`src/rtl/calc_controller_gen2_pkg.sv`:
```
// Shared types and defaults for the gen2 calculator controller.
// Holds the FSM state encoding and key defaults.
package calc_ctrl_pkg;

  typedef enum logic [2:0] {
    ST_IDLE,
    ST_KEY,
    ST_MODE,
    ST_MEM,
    ST_SAMPLE,
    ST_TX
  } ctrl_state_t;

  localparam int DEF_KEY_LEN = 4;
  localparam logic [3:0] DEF_KEY_PATTERN = 4'b1010;

  // Counter width able to hold n, never below one bit.
  function automatic int cnt_w(input int n);
    return (n < 1) ? 1 : $clog2(n + 1);
  endfunction

endpackage

```
`src/rtl/calc_controller_gen2_if.sv`:
```
// Command/status bundle between the front end and the controller.
// master drives commands, slave is the controller.
interface calc_controller_gen2_if #(
  parameter int MODE_W = 1
);
  logic              inputKey;
  logic              validCmd;
  logic              RW;
  logic              txDone;
  logic              active;
  logic [MODE_W-1:0] mode;
  logic              AccessMem;
  logic              RWMem;
  logic              SampleData;
  logic              TxData;
  logic              Busy;
  logic              keyErr;
  logic              txTimeout;

  modport master (
    output inputKey, validCmd, RW, txDone,
    input  active, mode, AccessMem, RWMem,
    input  SampleData, TxData, Busy,
    input  keyErr, txTimeout
  );

  modport slave (
    input  inputKey, validCmd, RW, txDone,
    output active, mode, AccessMem, RWMem,
    output SampleData, TxData, Busy,
    output keyErr, txTimeout
  );
endinterface

```
`src/rtl/calc_controller_gen2_key_matcher.sv`:
```
// Serial key shifter and comparator, MSB first.
// done/match are valid on the edge that takes the last bit.
module calc_key_matcher
  import calc_ctrl_pkg::*;
#(
  parameter int                 KEY_LEN     = DEF_KEY_LEN,
  parameter logic [KEY_LEN-1:0] KEY_PATTERN = '0
) (
  input  logic clk,
  input  logic reset,
  input  logic shift_en,
  input  logic bit_in,
  output logic done,
  output logic match
);
  localparam int KCW = cnt_w(KEY_LEN);
  localparam logic [KCW-1:0] K_LAST = KCW'(KEY_LEN - 1);

  logic [KEY_LEN-1:0] sr_q, sr_d, key_next;
  logic [KCW-1:0]     cnt_q, cnt_d;

  assign key_next = KEY_LEN'({sr_q, bit_in});
  assign done     = shift_en && (cnt_q == K_LAST);
  assign match    = (key_next == KEY_PATTERN);

  // Any gap in shifting discards the partial key.
  always_comb begin
    sr_d  = sr_q;
    cnt_d = cnt_q;
    if (!shift_en || done) begin
      sr_d  = '0;
      cnt_d = '0;
    end else begin
      sr_d  = key_next;
      cnt_d = cnt_q + KCW'(1);
    end
  end

  always_ff @(posedge clk) begin
    if (reset) begin
      sr_q  <= '0;
      cnt_q <= '0;
    end else begin
      sr_q  <= sr_d;
      cnt_q <= cnt_d;
    end
  end

endmodule

```
`src/rtl/calc_controller_gen2.sv`:
```
// Gen2 calculator control FSM: key check, mode latch,
// memory or sample step, then TX handshake with timeout.
module calc_controller_gen2
  import calc_ctrl_pkg::*;
#(
  parameter int                 KEY_LEN     = DEF_KEY_LEN,
  parameter logic [KEY_LEN-1:0] KEY_PATTERN = DEF_KEY_PATTERN,
  parameter int                 MODE_W      = 1,
  parameter int                 TX_TIMEOUT  = 16
) (
  input logic                  clk,
  input logic                  reset,
  calc_controller_gen2_if.slave bus
);
  localparam int MCW = cnt_w(MODE_W);
  localparam int TCW = cnt_w(TX_TIMEOUT);
  localparam logic [MCW-1:0] M_LAST = MCW'(MODE_W - 1);
  localparam logic [TCW-1:0] T_LAST = TCW'(TX_TIMEOUT - 1);
  localparam logic [TCW-1:0] T_MAX  = '1;

  ctrl_state_t state_q, state_d;

  logic              key_shift, key_done, key_match;
  logic [MODE_W-1:0] msr_q, msr_d, mode_q, mode_d, mode_cap;
  logic [MCW-1:0]    mcnt_q, mcnt_d;
  logic [TCW-1:0]    tcnt_q, tcnt_d;
  logic              rwmem_q, rwmem_d;
  logic              kerr_q, kerr_d;
  logic              tto_q, tto_d;
  logic              active_q, active_d;
  logic              amem_q, amem_d;
  logic              samp_q, samp_d;
  logic              txd_q, txd_d;
  logic              busy_q, busy_d;

  assign key_shift = bus.validCmd &&
    (state_q == ST_IDLE || state_q == ST_KEY);
  assign mode_cap  = MODE_W'({msr_q, bus.inputKey});

  calc_key_matcher #(
    .KEY_LEN    (KEY_LEN),
    .KEY_PATTERN(KEY_PATTERN)
  ) u_key (
    .clk     (clk),
    .reset   (reset),
    .shift_en(key_shift),
    .bit_in  (bus.inputKey),
    .done    (key_done),
    .match   (key_match)
  );

  always_comb begin
    state_d = state_q;
    msr_d   = msr_q;
    mcnt_d  = mcnt_q;
    tcnt_d  = tcnt_q;
    mode_d  = mode_q;
    rwmem_d = rwmem_q;
    kerr_d  = 1'b0;
    tto_d   = 1'b0;
    unique case (state_q)
      ST_IDLE, ST_KEY: begin
        if (!bus.validCmd) begin
          state_d = ST_IDLE;
        end else if (key_done) begin
          state_d = key_match ? ST_MODE : ST_IDLE;
          kerr_d  = !key_match;
          msr_d   = '0;
          mcnt_d  = '0;
        end else begin
          state_d = ST_KEY;
        end
      end
      ST_MODE: begin
        if (!bus.validCmd) begin
          state_d = ST_IDLE;
        end else if (mcnt_q == M_LAST) begin
          mode_d  = mode_cap;
          rwmem_d = bus.RW;
          state_d = (|mode_cap) ? ST_MEM : ST_SAMPLE;
        end else begin
          msr_d  = mode_cap;
          mcnt_d = mcnt_q + MCW'(1);
        end
      end
      ST_MEM: begin
        state_d = rwmem_q ? ST_IDLE : ST_TX;
        tcnt_d  = '0;
      end
      ST_SAMPLE: begin
        state_d = ST_TX;
        tcnt_d  = '0;
      end
      ST_TX: begin
        // txDone takes priority over an expiring timeout.
        if (bus.txDone) begin
          state_d = ST_IDLE;
        end else if (TX_TIMEOUT > 0 && tcnt_q == T_LAST) begin
          state_d = ST_IDLE;
          tto_d   = 1'b1;
        end else if (tcnt_q != T_MAX) begin
          tcnt_d = tcnt_q + TCW'(1);
        end
      end
      default: state_d = ST_IDLE;
    endcase
  end

  always_comb begin
    active_d = (state_d == ST_MEM) ||
               (state_d == ST_SAMPLE) ||
               (state_d == ST_TX);
    amem_d   = (state_d == ST_MEM);
    samp_d   = (state_d == ST_SAMPLE);
    txd_d    = (state_d == ST_TX);
    busy_d   = (state_d != ST_IDLE);
  end

  always_ff @(posedge clk) begin
    if (reset) begin
      state_q  <= ST_IDLE;
      msr_q    <= '0;
      mcnt_q   <= '0;
      tcnt_q   <= '0;
      mode_q   <= '0;
      rwmem_q  <= 1'b0;
      kerr_q   <= 1'b0;
      tto_q    <= 1'b0;
      active_q <= 1'b0;
      amem_q   <= 1'b0;
      samp_q   <= 1'b0;
      txd_q    <= 1'b0;
      busy_q   <= 1'b0;
    end else begin
      state_q  <= state_d;
      msr_q    <= msr_d;
      mcnt_q   <= mcnt_d;
      tcnt_q   <= tcnt_d;
      mode_q   <= mode_d;
      rwmem_q  <= rwmem_d;
      kerr_q   <= kerr_d;
      tto_q    <= tto_d;
      active_q <= active_d;
      amem_q   <= amem_d;
      samp_q   <= samp_d;
      txd_q    <= txd_d;
      busy_q   <= busy_d;
    end
  end

  assign bus.active     = active_q;
  assign bus.mode       = mode_q;
  assign bus.AccessMem  = amem_q;
  assign bus.RWMem      = rwmem_q;
  assign bus.SampleData = samp_q;
  assign bus.TxData     = txd_q;
  assign bus.Busy       = busy_q;
  assign bus.keyErr     = kerr_q;
  assign bus.txTimeout  = tto_q;

endmodule

```
`src/flat_wrapper.sv`:
```
// flat-port wrapper written by rule: the top's interface ports become plain ports
module calc_controller_gen2_flat import calc_ctrl_pkg::*;
#(
  parameter int                 KEY_LEN     = DEF_KEY_LEN,
  parameter logic [KEY_LEN-1:0] KEY_PATTERN = DEF_KEY_PATTERN,
  parameter int                 MODE_W      = 1,
  parameter int                 TX_TIMEOUT  = 16
)
  (clk, reset, bus_inputKey, bus_validCmd, bus_RW, bus_txDone, bus_active, bus_mode, bus_AccessMem, bus_RWMem, bus_SampleData, bus_TxData, bus_Busy, bus_keyErr, bus_txTimeout);
  calc_controller_gen2_if #(.MODE_W(MODE_W)) bus_i ();
  input logic clk;
  input logic reset;
  input wire logic [$bits(bus_i.inputKey)-1:0] bus_inputKey;
  input wire logic [$bits(bus_i.validCmd)-1:0] bus_validCmd;
  input wire logic [$bits(bus_i.RW)-1:0] bus_RW;
  input wire logic [$bits(bus_i.txDone)-1:0] bus_txDone;
  output wire logic [$bits(bus_i.active)-1:0] bus_active;
  output wire logic [$bits(bus_i.mode)-1:0] bus_mode;
  output wire logic [$bits(bus_i.AccessMem)-1:0] bus_AccessMem;
  output wire logic [$bits(bus_i.RWMem)-1:0] bus_RWMem;
  output wire logic [$bits(bus_i.SampleData)-1:0] bus_SampleData;
  output wire logic [$bits(bus_i.TxData)-1:0] bus_TxData;
  output wire logic [$bits(bus_i.Busy)-1:0] bus_Busy;
  output wire logic [$bits(bus_i.keyErr)-1:0] bus_keyErr;
  output wire logic [$bits(bus_i.txTimeout)-1:0] bus_txTimeout;
  assign bus_i.inputKey = bus_inputKey;
  assign bus_i.validCmd = bus_validCmd;
  assign bus_i.RW = bus_RW;
  assign bus_i.txDone = bus_txDone;
  assign bus_active = bus_i.active;
  assign bus_mode = bus_i.mode;
  assign bus_AccessMem = bus_i.AccessMem;
  assign bus_RWMem = bus_i.RWMem;
  assign bus_SampleData = bus_i.SampleData;
  assign bus_TxData = bus_i.TxData;
  assign bus_Busy = bus_i.Busy;
  assign bus_keyErr = bus_i.keyErr;
  assign bus_txTimeout = bus_i.txTimeout;
  calc_controller_gen2 #(.KEY_LEN(KEY_LEN), .KEY_PATTERN(KEY_PATTERN), .MODE_W(MODE_W), .TX_TIMEOUT(TX_TIMEOUT)) u_core (.clk(clk), .reset(reset), .bus(bus_i));
endmodule
```
`config.mk`:
```
export PLATFORM = ihp-sg13g2
export DESIGN_NAME = calc_controller_gen2_flat
export DESIGN_NICKNAME = d
export VERILOG_FILES = /design/src/rtl/calc_controller_gen2_pkg.sv /design/src/rtl/calc_controller_gen2_if.sv /design/src/rtl/calc_controller_gen2_key_matcher.sv /design/src/rtl/calc_controller_gen2.sv /design/src/flat_wrapper.sv
export SDC_FILE = /design/constraint.sdc
export NUM_CORES = 1
export LEC_CHECK = 0
export ABC_CLOCK_PERIOD_IN_PS = 1000
export CAP_MARGIN = 25
export CORE_MARGIN = 30
export CORE_UTILIZATION = 35
export CTS_BUF_LIST = sg13g2_buf_8
export CTS_CLUSTER_SIZE = 8
export DETAILED_ROUTE_END_ITERATION = 8
export DONT_BUFFER_PORTS = 1
export PLACE_DENSITY_LB_ADDON = 0.15
export SLEW_MARGIN = 10
export SYNTH_ARGS = -nofsm -noshare
export SYNTH_HDL_FRONTEND = slang
export SYNTH_SLANG_ARGS = --single-unit
```
`constraint.sdc`:
```
create_clock -name clk -period 1 [get_ports clk]
set_input_delay 0.05 -clock clk [delete_from_list [all_inputs] [get_ports clk]]
set_output_delay 0.05 -clock clk [all_outputs]
set_load 0.02 [all_outputs]
```
`ihp-sg13g2_excerpts/config.mk`:
```
# Some lines of ihp-sg13g2/config.mk
# The design's config.mk overrides what is set with ?=.
export DONT_USE_CELLS += \
sg13g2_lgcp_1 \
sg13g2_sighold \
sg13g2_slgcp_1 \
sg13g2_dfrbp_2
export IO_PLACER_V ?= Metal2
export IO_PLACER_H ?= Metal3
export MIN_ROUTING_LAYER    ?= Metal2
export MAX_ROUTING_LAYER    ?= Metal5
```
`ihp-sg13g2_excerpts/tech.lef`:
```
# Some lines of ihp-sg13g2/lef/sg13g2_tech.lef
LAYER Metal1
  TYPE ROUTING ;
  DIRECTION HORIZONTAL ;
  PITCH 0.42 ;
  WIDTH 0.16 ;
END Metal1
LAYER Metal2
  TYPE ROUTING ;
  DIRECTION VERTICAL ;
  PITCH 0.48 ;
  WIDTH 0.20 ;
END Metal2
LAYER Metal3
  TYPE ROUTING ;
  DIRECTION HORIZONTAL ;
  PITCH 0.42 ;
  WIDTH 0.20 ;
END Metal3
LAYER Metal4
  TYPE ROUTING ;
  DIRECTION VERTICAL ;
  PITCH 0.48 ;
  WIDTH 0.20 ;
END Metal4
LAYER Metal5
  TYPE ROUTING ;
  DIRECTION HORIZONTAL ;
  PITCH 0.42 ;
  WIDTH 0.20 ;
END Metal5
# Some lines of ihp-sg13g2/lef/sg13g2_stdcell.lef
SITE CoreSite
  CLASS CORE ;
  SIZE 0.48 BY 3.78 ;
END CoreSite
```
`ihp-sg13g2_excerpts/setRC.tcl`:
```
# Some lines of ihp-sg13g2/setRC.tcl
# Resistance in kohm and capacitance in pF, per um of wire. Final timing uses extracted values instead.
set_layer_rc -layer Metal2 -resistance 2.53519E-03 -capacitance 1.69121E-04
set_layer_rc -layer Metal3 -resistance 1.54329E-03 -capacitance 1.82832E-04
set_layer_rc -layer Metal4 -resistance 6.31424E-04 -capacitance 1.66454E-04
set_layer_rc -layer Metal5 -resistance 6.84051E-04 -capacitance 8.57431E-05
set_wire_rc -signal -resistance 2.07259E-03 -capacitance 1.73072E-04
set_wire_rc -clock -resistance 2.48603E-03 -capacitance 1.44812E-04
```
`ihp-sg13g2_excerpts/cells.lib`:
```
/* An excerpt, not the whole library; the values are those that the flow read. Cells: for some kinds
   of gate, the type with the most total area after synthesis. It also covers part of the worst
   setup path after layout. Delay tables are given for some arcs of that path. The other tables are
   samples, cut to their first index points. Other cells, attributes and tables are omitted. */
/* ihp-sg13g2/lib/sg13g2_stdcell_typ_1p20V_25C.lib */
library (sg13g2_stdcell_typ_1p20V_25C) {
  delay_model : table_lookup;
  capacitive_load_unit (1,pf);
  leakage_power_unit : "1pW";
  time_unit : "1ns";
  voltage_unit : "1V";
  input_threshold_pct_fall : 50;
  input_threshold_pct_rise : 50;
  nom_temperature : 25;
  nom_voltage : 1.2;
  output_threshold_pct_fall : 50;
  output_threshold_pct_rise : 50;
  slew_lower_threshold_pct_fall : 20;
  slew_lower_threshold_pct_rise : 20;
  slew_upper_threshold_pct_fall : 80;
  slew_upper_threshold_pct_rise : 80;
  operating_conditions (sg13g2_stdcell_typ_1p20V_25C) {
    process : 1;
    temperature : 25;
    voltage : 1.2;
  }
  lu_table_template (TIMING_DELAY_7x7ds1) {
    variable_1 : input_net_transition;
    variable_2 : total_output_net_capacitance;
  }
  power_lut_template (passive_POWER_7x1ds1) {
    variable_1 : input_transition_time;
  }
  cell (sg13g2_and2_2) {
    area : 10.8864;
    pin (X) {
      direction : "output";
      function : "(A*B)";
      timing () {
        related_pin : "B";
        timing_sense : positive_unate;
        timing_type : combinational;
        cell_rise (TIMING_DELAY_7x7ds1) {
          index_1 ("0.0186, 0.0966, 0.174, 0.3294, 0.6408, 1.263, 2.5074");
          index_2 ("0.001, 0.0468, 0.078, 0.1296, 0.216, 0.36, 0.6");
          values ( \
            "0.0863817, 0.164218, 0.208246, 0.280281, 0.400073, 0.599395, 0.931629", \
            "0.119986, 0.198528, 0.24261, 0.314469, 0.434329, 0.633674, 0.965843", \
            "0.144608, 0.224905, 0.269037, 0.341002, 0.460875, 0.660283, 0.993076", \
            "0.181627, 0.265615, 0.309697, 0.381248, 0.500942, 0.700111, 1.03208", \
            "0.235511, 0.327055, 0.370792, 0.442369, 0.561368, 0.760781, 1.09274", \
            "0.307934, 0.414085, 0.460001, 0.531162, 0.650285, 0.849322, 1.18049", \
            "0.403586, 0.532255, 0.582371, 0.656539, 0.775702, 0.97391, 1.30546" \
          );
        }
      }
    }
    pin (A) {
      direction : "input";
      capacitance : 0.00253864;
    }
    pin (B) {
      direction : "input";
      capacitance : 0.00255322;
    }
  }
  cell (sg13g2_and3_1) {
    area : 12.7008;
    cell_leakage_power : 146.662;
    pin (X) {
      direction : "output";
      function : "(A*B*C)";
    }
    pin (A) {
      direction : "input";
      capacitance : 0.00253572;
    }
    pin (B) {
      direction : "input";
      capacitance : 0.00251441;
    }
    pin (C) {
      direction : "input";
      capacitance : 0.00252248;
    }
  }
  cell (sg13g2_dfrbpq_1) {
    area : 48.9888;
    cell_leakage_power : 510.516;
    pin (Q) {
      direction : "output";
      function : "IQ";
    }
    pin (CLK) {
      direction : "input";
      capacitance : 0.00276968;
      internal_power () {
        rise_power (passive_POWER_7x1ds1) {
          index_1 ("0.0186, 0.0966, 0.174");
          values ( \
            "0.0110468, 0.0106605, 0.0106869" \
          );
        }
      }
    }
    pin (D) {
      direction : "input";
      capacitance : 0.00141962;
    }
    pin (RESET_B) {
      direction : "input";
      capacitance : 0.00508666;
    }
    ff (IQ,IQN) {
      clear : "RESET_B'";
      clocked_on : "CLK";
      next_state : "D";
    }
  }
  cell (sg13g2_nand2b_1) {
    area : 9.072;
    cell_leakage_power : 128.618;
    pin (Y) {
      direction : "output";
      function : "!(!A_N*B)";
    }
    pin (A_N) {
      direction : "input";
      capacitance : 0.00224218;
    }
    pin (B) {
      direction : "input";
      capacitance : 0.00302537;
    }
  }
  cell (sg13g2_nand4_1) {
    area : 10.8864;
    pin (Y) {
      direction : "output";
      function : "!(A*B*C*D)";
      timing () {
        related_pin : "D";
        timing_sense : negative_unate;
        timing_type : combinational;
        cell_fall (TIMING_DELAY_7x7ds1) {
          index_1 ("0.0186, 0.0966, 0.174, 0.3294, 0.6408, 1.263, 2.5074");
          index_2 ("0.001, 0.0234, 0.039, 0.0648, 0.108, 0.18, 0.3");
          values ( \
            "0.0829563, 0.26089, 0.383439, 0.585524, 0.924268, 1.4886, 2.429", \
            "0.108794, 0.289985, 0.412895, 0.615797, 0.954387, 1.51909, 2.45905", \
            "0.1265, 0.313436, 0.436884, 0.639755, 0.978807, 1.54337, 2.48389", \
            "0.15249, 0.354015, 0.480567, 0.684932, 1.02435, 1.58912, 2.53059", \
            "0.187634, 0.422377, 0.557601, 0.77073, 1.11463, 1.68012, 2.62139", \
            "0.228723, 0.531543, 0.685669, 0.918641, 1.28188, 1.86062, 2.80524", \
            "0.284925, 0.693449, 0.885356, 1.15815, 1.56272, 2.18255, 3.1595" \
          );
        }
      }
    }
    pin (A) {
      direction : "input";
      capacitance : 0.00287103;
    }
    pin (B) {
      direction : "input";
      capacitance : 0.00301034;
    }
    pin (C) {
      direction : "input";
      capacitance : 0.00302907;
    }
    pin (D) {
      direction : "input";
      capacitance : 0.00299934;
    }
  }
  cell (sg13g2_nor2_1) {
    area : 7.2576;
    cell_leakage_power : 82.9235;
    pin (Y) {
      direction : "output";
      function : "!(A+B)";
    }
    pin (A) {
      direction : "input";
      capacitance : 0.00304068;
    }
    pin (B) {
      direction : "input";
      capacitance : 0.00291906;
    }
  }
}
```
Cells and area after synthesis, for the excerpt's cell types --
Cells by type:
- dfrbpq_1 | count 23, area 1126.7 sq um
- nand2b_1 | count 6, area 54.4 sq um
- and3_1 | count 4, area 50.8 sq um
- nor2_1 | count 7, area 50.8 sq um
- and2_2 | count 1, area 10.9 sq um
- nand4_1 | count 1, area 10.9 sq um
- other types (20) | count 52, area 495.3 sq um
- all cells | count 94, area 1799.9 sq um

Worst setup path after layout, arc by arc --
With extracted wires. A load is pins plus wire; the timer also models wire resistance, so a delay can differ from the table's value at that load.
Launch: path kind reg-to-reg, clock arrival at the launching flip-flop 0.1413 ns
Arcs:
- dfrbpq_1 | pins CLK to Q, edge in and out rise to rise, input wire delay 0.0000 ns, input transition 0.0281 ns, load capacitance 0.0108 pF, arc delay 0.1895 ns, arrival at the output 0.3308 ns
- and2_2 | pins B to X, edge in and out rise to rise, input wire delay 0.0001 ns, input transition 0.0532 ns, load capacitance 0.0200 pF, arc delay 0.1337 ns, arrival at the output 0.4646 ns
- nand4_1 | pins D to Y, edge in and out rise to fall, input wire delay 0.0003 ns, input transition 0.0570 ns, load capacitance 0.0039 pF, arc delay 0.1190 ns, arrival at the output 0.5838 ns
- a221oi_1 | pins B1 to Y, edge in and out fall to rise, input wire delay 0.0000 ns, input transition 0.0865 ns, load capacitance 0.0038 pF, arc delay 0.1439 ns, arrival at the output 0.7277 ns
- buf_2 | pins A to X, edge in and out rise to rise, input wire delay 0.0000 ns, input transition 0.1161 ns, load capacitance 0.0210 pF, arc delay 0.1308 ns, arrival at the output 0.8586 ns
- nand3b_1 | pins B to Y, edge in and out rise to fall, input wire delay 0.0001 ns, input transition 0.0552 ns, load capacitance 0.0020 pF, arc delay 0.0738 ns, arrival at the output 0.9325 ns
End of the path: data arrival time 0.9325 ns, required time 1.0188 ns, slack 0.0863 ns

==> reports/qor.txt <==
STATUS
------------------------------------------------------------------------------
Status                                                            finished, final reports clean

DETAILED ROUTING
------------------------------------------------------------------------------
Sum of Metal3 wire segment lengths after detailed routing              1330 um
Wl on Metal2                                                           1460 um
Remaining design rule violation count                                        0
Detailed-routed wire length on Metal4                                    13 um
Iteration-0 DRC Markers                                                     27
Aggregate routed wire length                                           2800 um
Number of routed nets with antenna violations                                0
First drt pass iteration count                                               4
Overall via count from detail_route                                        665
Number of vias per cell                                                   5.12
Wire length per cell                                                   21.6 um

CELLS AND AREA
------------------------------------------------------------------------------
Count of filler cells inserted in the layout                               292
Ratio of cells with drive above 1 in the final layout                    8.46%
Area growth syn-to-layout                                                19.7%
Area occupied by multi-input gates                                   608 sq um
Area taken by flip-flops and latches                                1130 sq um
Final core utilization                                                   44.6%
Nets                                                                       137
Antenna diode count                                                          0

MIN PATH
------------------------------------------------------------------------------
Path class of the lowest-slack min-delay path                           in2reg
Worst hold stages                                                            2

CLOCKING
------------------------------------------------------------------------------
Clk pin slew, worst setup/hold paths                                     30 ps
Maximum buffer depth of the clock tree                                       2
Worst-Skew Late Latency                                                 140 ps
CTS tree                                                                 built
Clock H-tree levels                                                          2
CTS buffer count                                                             5
TritonCTS sink count                                                        23
Clock Tree Root                                                   sg13g2_buf_8

SETUP PATH
------------------------------------------------------------------------------
Worst reg2reg path depth                                                     5
Arr. time, crit path                                                    930 ps
Type of element launching the critical path                          flip-flop
Critical Path Sink Type                                              flip-flop
Largest fanout of any net on the critical path                               5
Crit Path Category                                                     reg2reg
Required @ worst endpoint                                              1020 ps

STA
------------------------------------------------------------------------------
Max-fanout violation count                                                   0
Max Slew Vio Count                                                           0
Clock skew                                                             2.77 ps
Final number of hold-violating endpoints                                     0
Slew margin rel.                                                         90.5%
Worst setup margin                                                     86.3 ps
Time the final worst path needs with I/O delays and setup               914 ps
Setup TNS Final                                                           0 ps
Period utilisation layout                                                91.4%
FMAX                                                                  1090 MHz
Worst slew pin tran                                                     237 ps
Final setup viols                                                            0

GLOBAL ROUTE
------------------------------------------------------------------------------
Pin count of the biggest net entering global routing                         9
Sum of overflow across all layers after global routing                       0
Initial antenna violation count                                              0
GRT Util Overall                                                         2.43%
Global-route wire length before repair                                 4440 um
Via count of the first global-routing pass                                 718

FLOORPLANNING
------------------------------------------------------------------------------
Floorplan die area                                                 17300 sq um
Effective utilization at floorplan                                       37.2%
Width of the die                                                        132 um
Floorplan die height                                                    132 um
IO Count                                                                    15
Cell row count                                                              18
Area of the core                                                    4830 sq um
Count of inserted tapcells                                                   0

LOGIC SYNTHESIS
------------------------------------------------------------------------------
Mapped Area                                                         1800 sq um
Number of library cell types mapped by synthesis                            26
Number of flip-flops and latches in the synthesized netlist                 23
Syn_area_per_cell                                                   19.1 sq um
Commonest register cell after synthesis                           sg13g2_dfrbpq_1
Share of synthesized area occupied by flip-flops and latches             62.6%
Yosys synthesis warning count                                                1
Most instantiated cells after synthesis                           23 x sg13g2_dfrbpq_1, 8 x sg13g2_inv_1, 7 x sg13g2_nor2_1, 6 x sg13g2_nand2_1, 6 x sg13g2_nand2b_1
Most frequently used cell type in the post-synthesis netlist      sg13g2_dfrbpq_1
Proportion of netlist area held by the largest area contributor          62.6%
Ranking of synthesized cells by area                              sg13g2_dfrbpq_1 63%, sg13g2_nand2b_1 3.0%, sg13g2_nor2_1 2.8%
Synthesized netlist cell count                                              94
Largest area contributor in the netlist                           sg13g2_dfrbpq_1

PWR
------------------------------------------------------------------------------
Max IR drop VDD                                                      0.00556 V
Leakage power of the design                                           0.176 uW
Switching power summed over all nets                                    245 uW
Proportion of total power due to net switching                           13.0%
Power per Cell Area                                                877 nW/um^2
Fraction of power consumed by sequential logic                           67.0%
Share of power burned in the clock network                               31.1%
Share of power burned in combinational logic                              1.9%
Internal Dissipation                                                   1640 uW

PLACED DESIGN
------------------------------------------------------------------------------
Post-detailed-placement half-perimeter wirelength                      2150 um
Count of buffers inserted at the top-level ports                             0
Pre-CTS setup slack                                                    62.5 ps
Placer Congestion                                                        0.487

JOB
------------------------------------------------------------------------------
Maximum Capacitance Violations                                               0

==> worst max-delay path: stages, from the launching register on <==
cell	delay, ps
sg13g2_dfrbpq_1	190
sg13g2_and2_2	130
sg13g2_nand4_1	120
sg13g2_a221oi_1	140
sg13g2_buf_2	130
sg13g2_nand3b_1	70
==> registers in the layout, summed over array words and instances (netlist names) <==
name	count
u_core.bus.TxData	1
u_core.bus.keyErr	1
u_core.bus.AccessMem	1
u_core.bus.Busy	1
u_core.bus.mode	1
u_core.u_key.sr_q	3
u_core.bus.active	1
u_core.tcnt_q	5
u_core.bus.SampleData	1
u_core.bus.RWMem	1
u_core.bus.txTimeout	1
u_core.state_q	3
u_core.u_key.cnt_q	3
==> power by group through the flow <==
stage / combinational (uW) / clock, uW / sequential [uW]
CTS: 35.3 / 608 / 1260
global placement: 28.0 / 0 / 1270
global route: 42.1 / 636 / 1260
floorplan: 29.3 / 0 / 1270
finish: 36.5 / 587 / 1260
detailed placement: 28.1 / 0 / 1270
==> metrics by stage <==
step           total power, uW  hold WS, ps  instance area, sq um  cells
2_1_floorplan             1300          106                  1960    116
6_report                  1890         21.6                  2150    130
3_5_place_dp              1300          112                  1970    119
4_1_cts                   1910         13.5                  2130    127
5_1_grt                   1940         16.9                  2150    130
3_3_place_gp              1300          109                  1970    119
==> worst paths after layout <==
kind,from,to,slack (ps)
setup / recovery,u_core.tcnt_q[1],u_core.state_q[0],90
hold reg to reg,u_core.tcnt_q[4],u_core.bus.txTimeout,260
setup reg to reg,u_core.tcnt_q[1],u_core.state_q[0],90
hold / removal,bus_RW,u_core.bus.RWMem,20
==> logic make-up after synthesis <==
group / share of synthesized area, %
AO/OA/AOI/OAI: 6.15
AND/OR/NAND/NOR: 26.8
flip-flops: 62.6
XOR/XNOR: 0.806
buffers and inverters: 3.23
other: 0.403
==> cell type report <==
cell class,count,area share (%)
Clock buffer,5,5.48
Inverter,8,2.02
Clock inverter,1,0.253
Timing Repair Buffer,9,3.96
Tie cell,23,7.75
Sequential cell,23,52.3
Multi-Input combinational cell,61,28.2
==> layout by cell type (no fill, tap or decap), drive strengths merged, types with 3 or more instances in the layout <==
cell    Yosys  final
nand2       6      6
nand3       4      4
nor2        9      9
nor4        3      3
buf         1     12
o21ai       4      4
nor3        4      4
nand2b      6      6
inv         8      9
and3        4      4
dfrbpq     23     23
tiehi       1     23
a21oi       5      5
and2        6      6
==> repair_timing <==
item | 4_1_cts | 5_1_grt
setup endpoints to repair | 0 | 3
hold endpoints to repair | 6 | 0
setup buffers | 0 | 3
gates resized for setup | 0 | 1
hold buffers | 2 | 0
==> per-layer routing <==
metal / part of all wire (%) / vias up / track usage (%)
Metal2: 52 / 277 / 5.54
Metal4: 0.46 / 0 / 0
Metal1: - / 384 / -
Metal5: 0 / - / 0
Metal3: 47 / 4 / 4.29
Note: power is estimated with default switching activity, not from simulation.
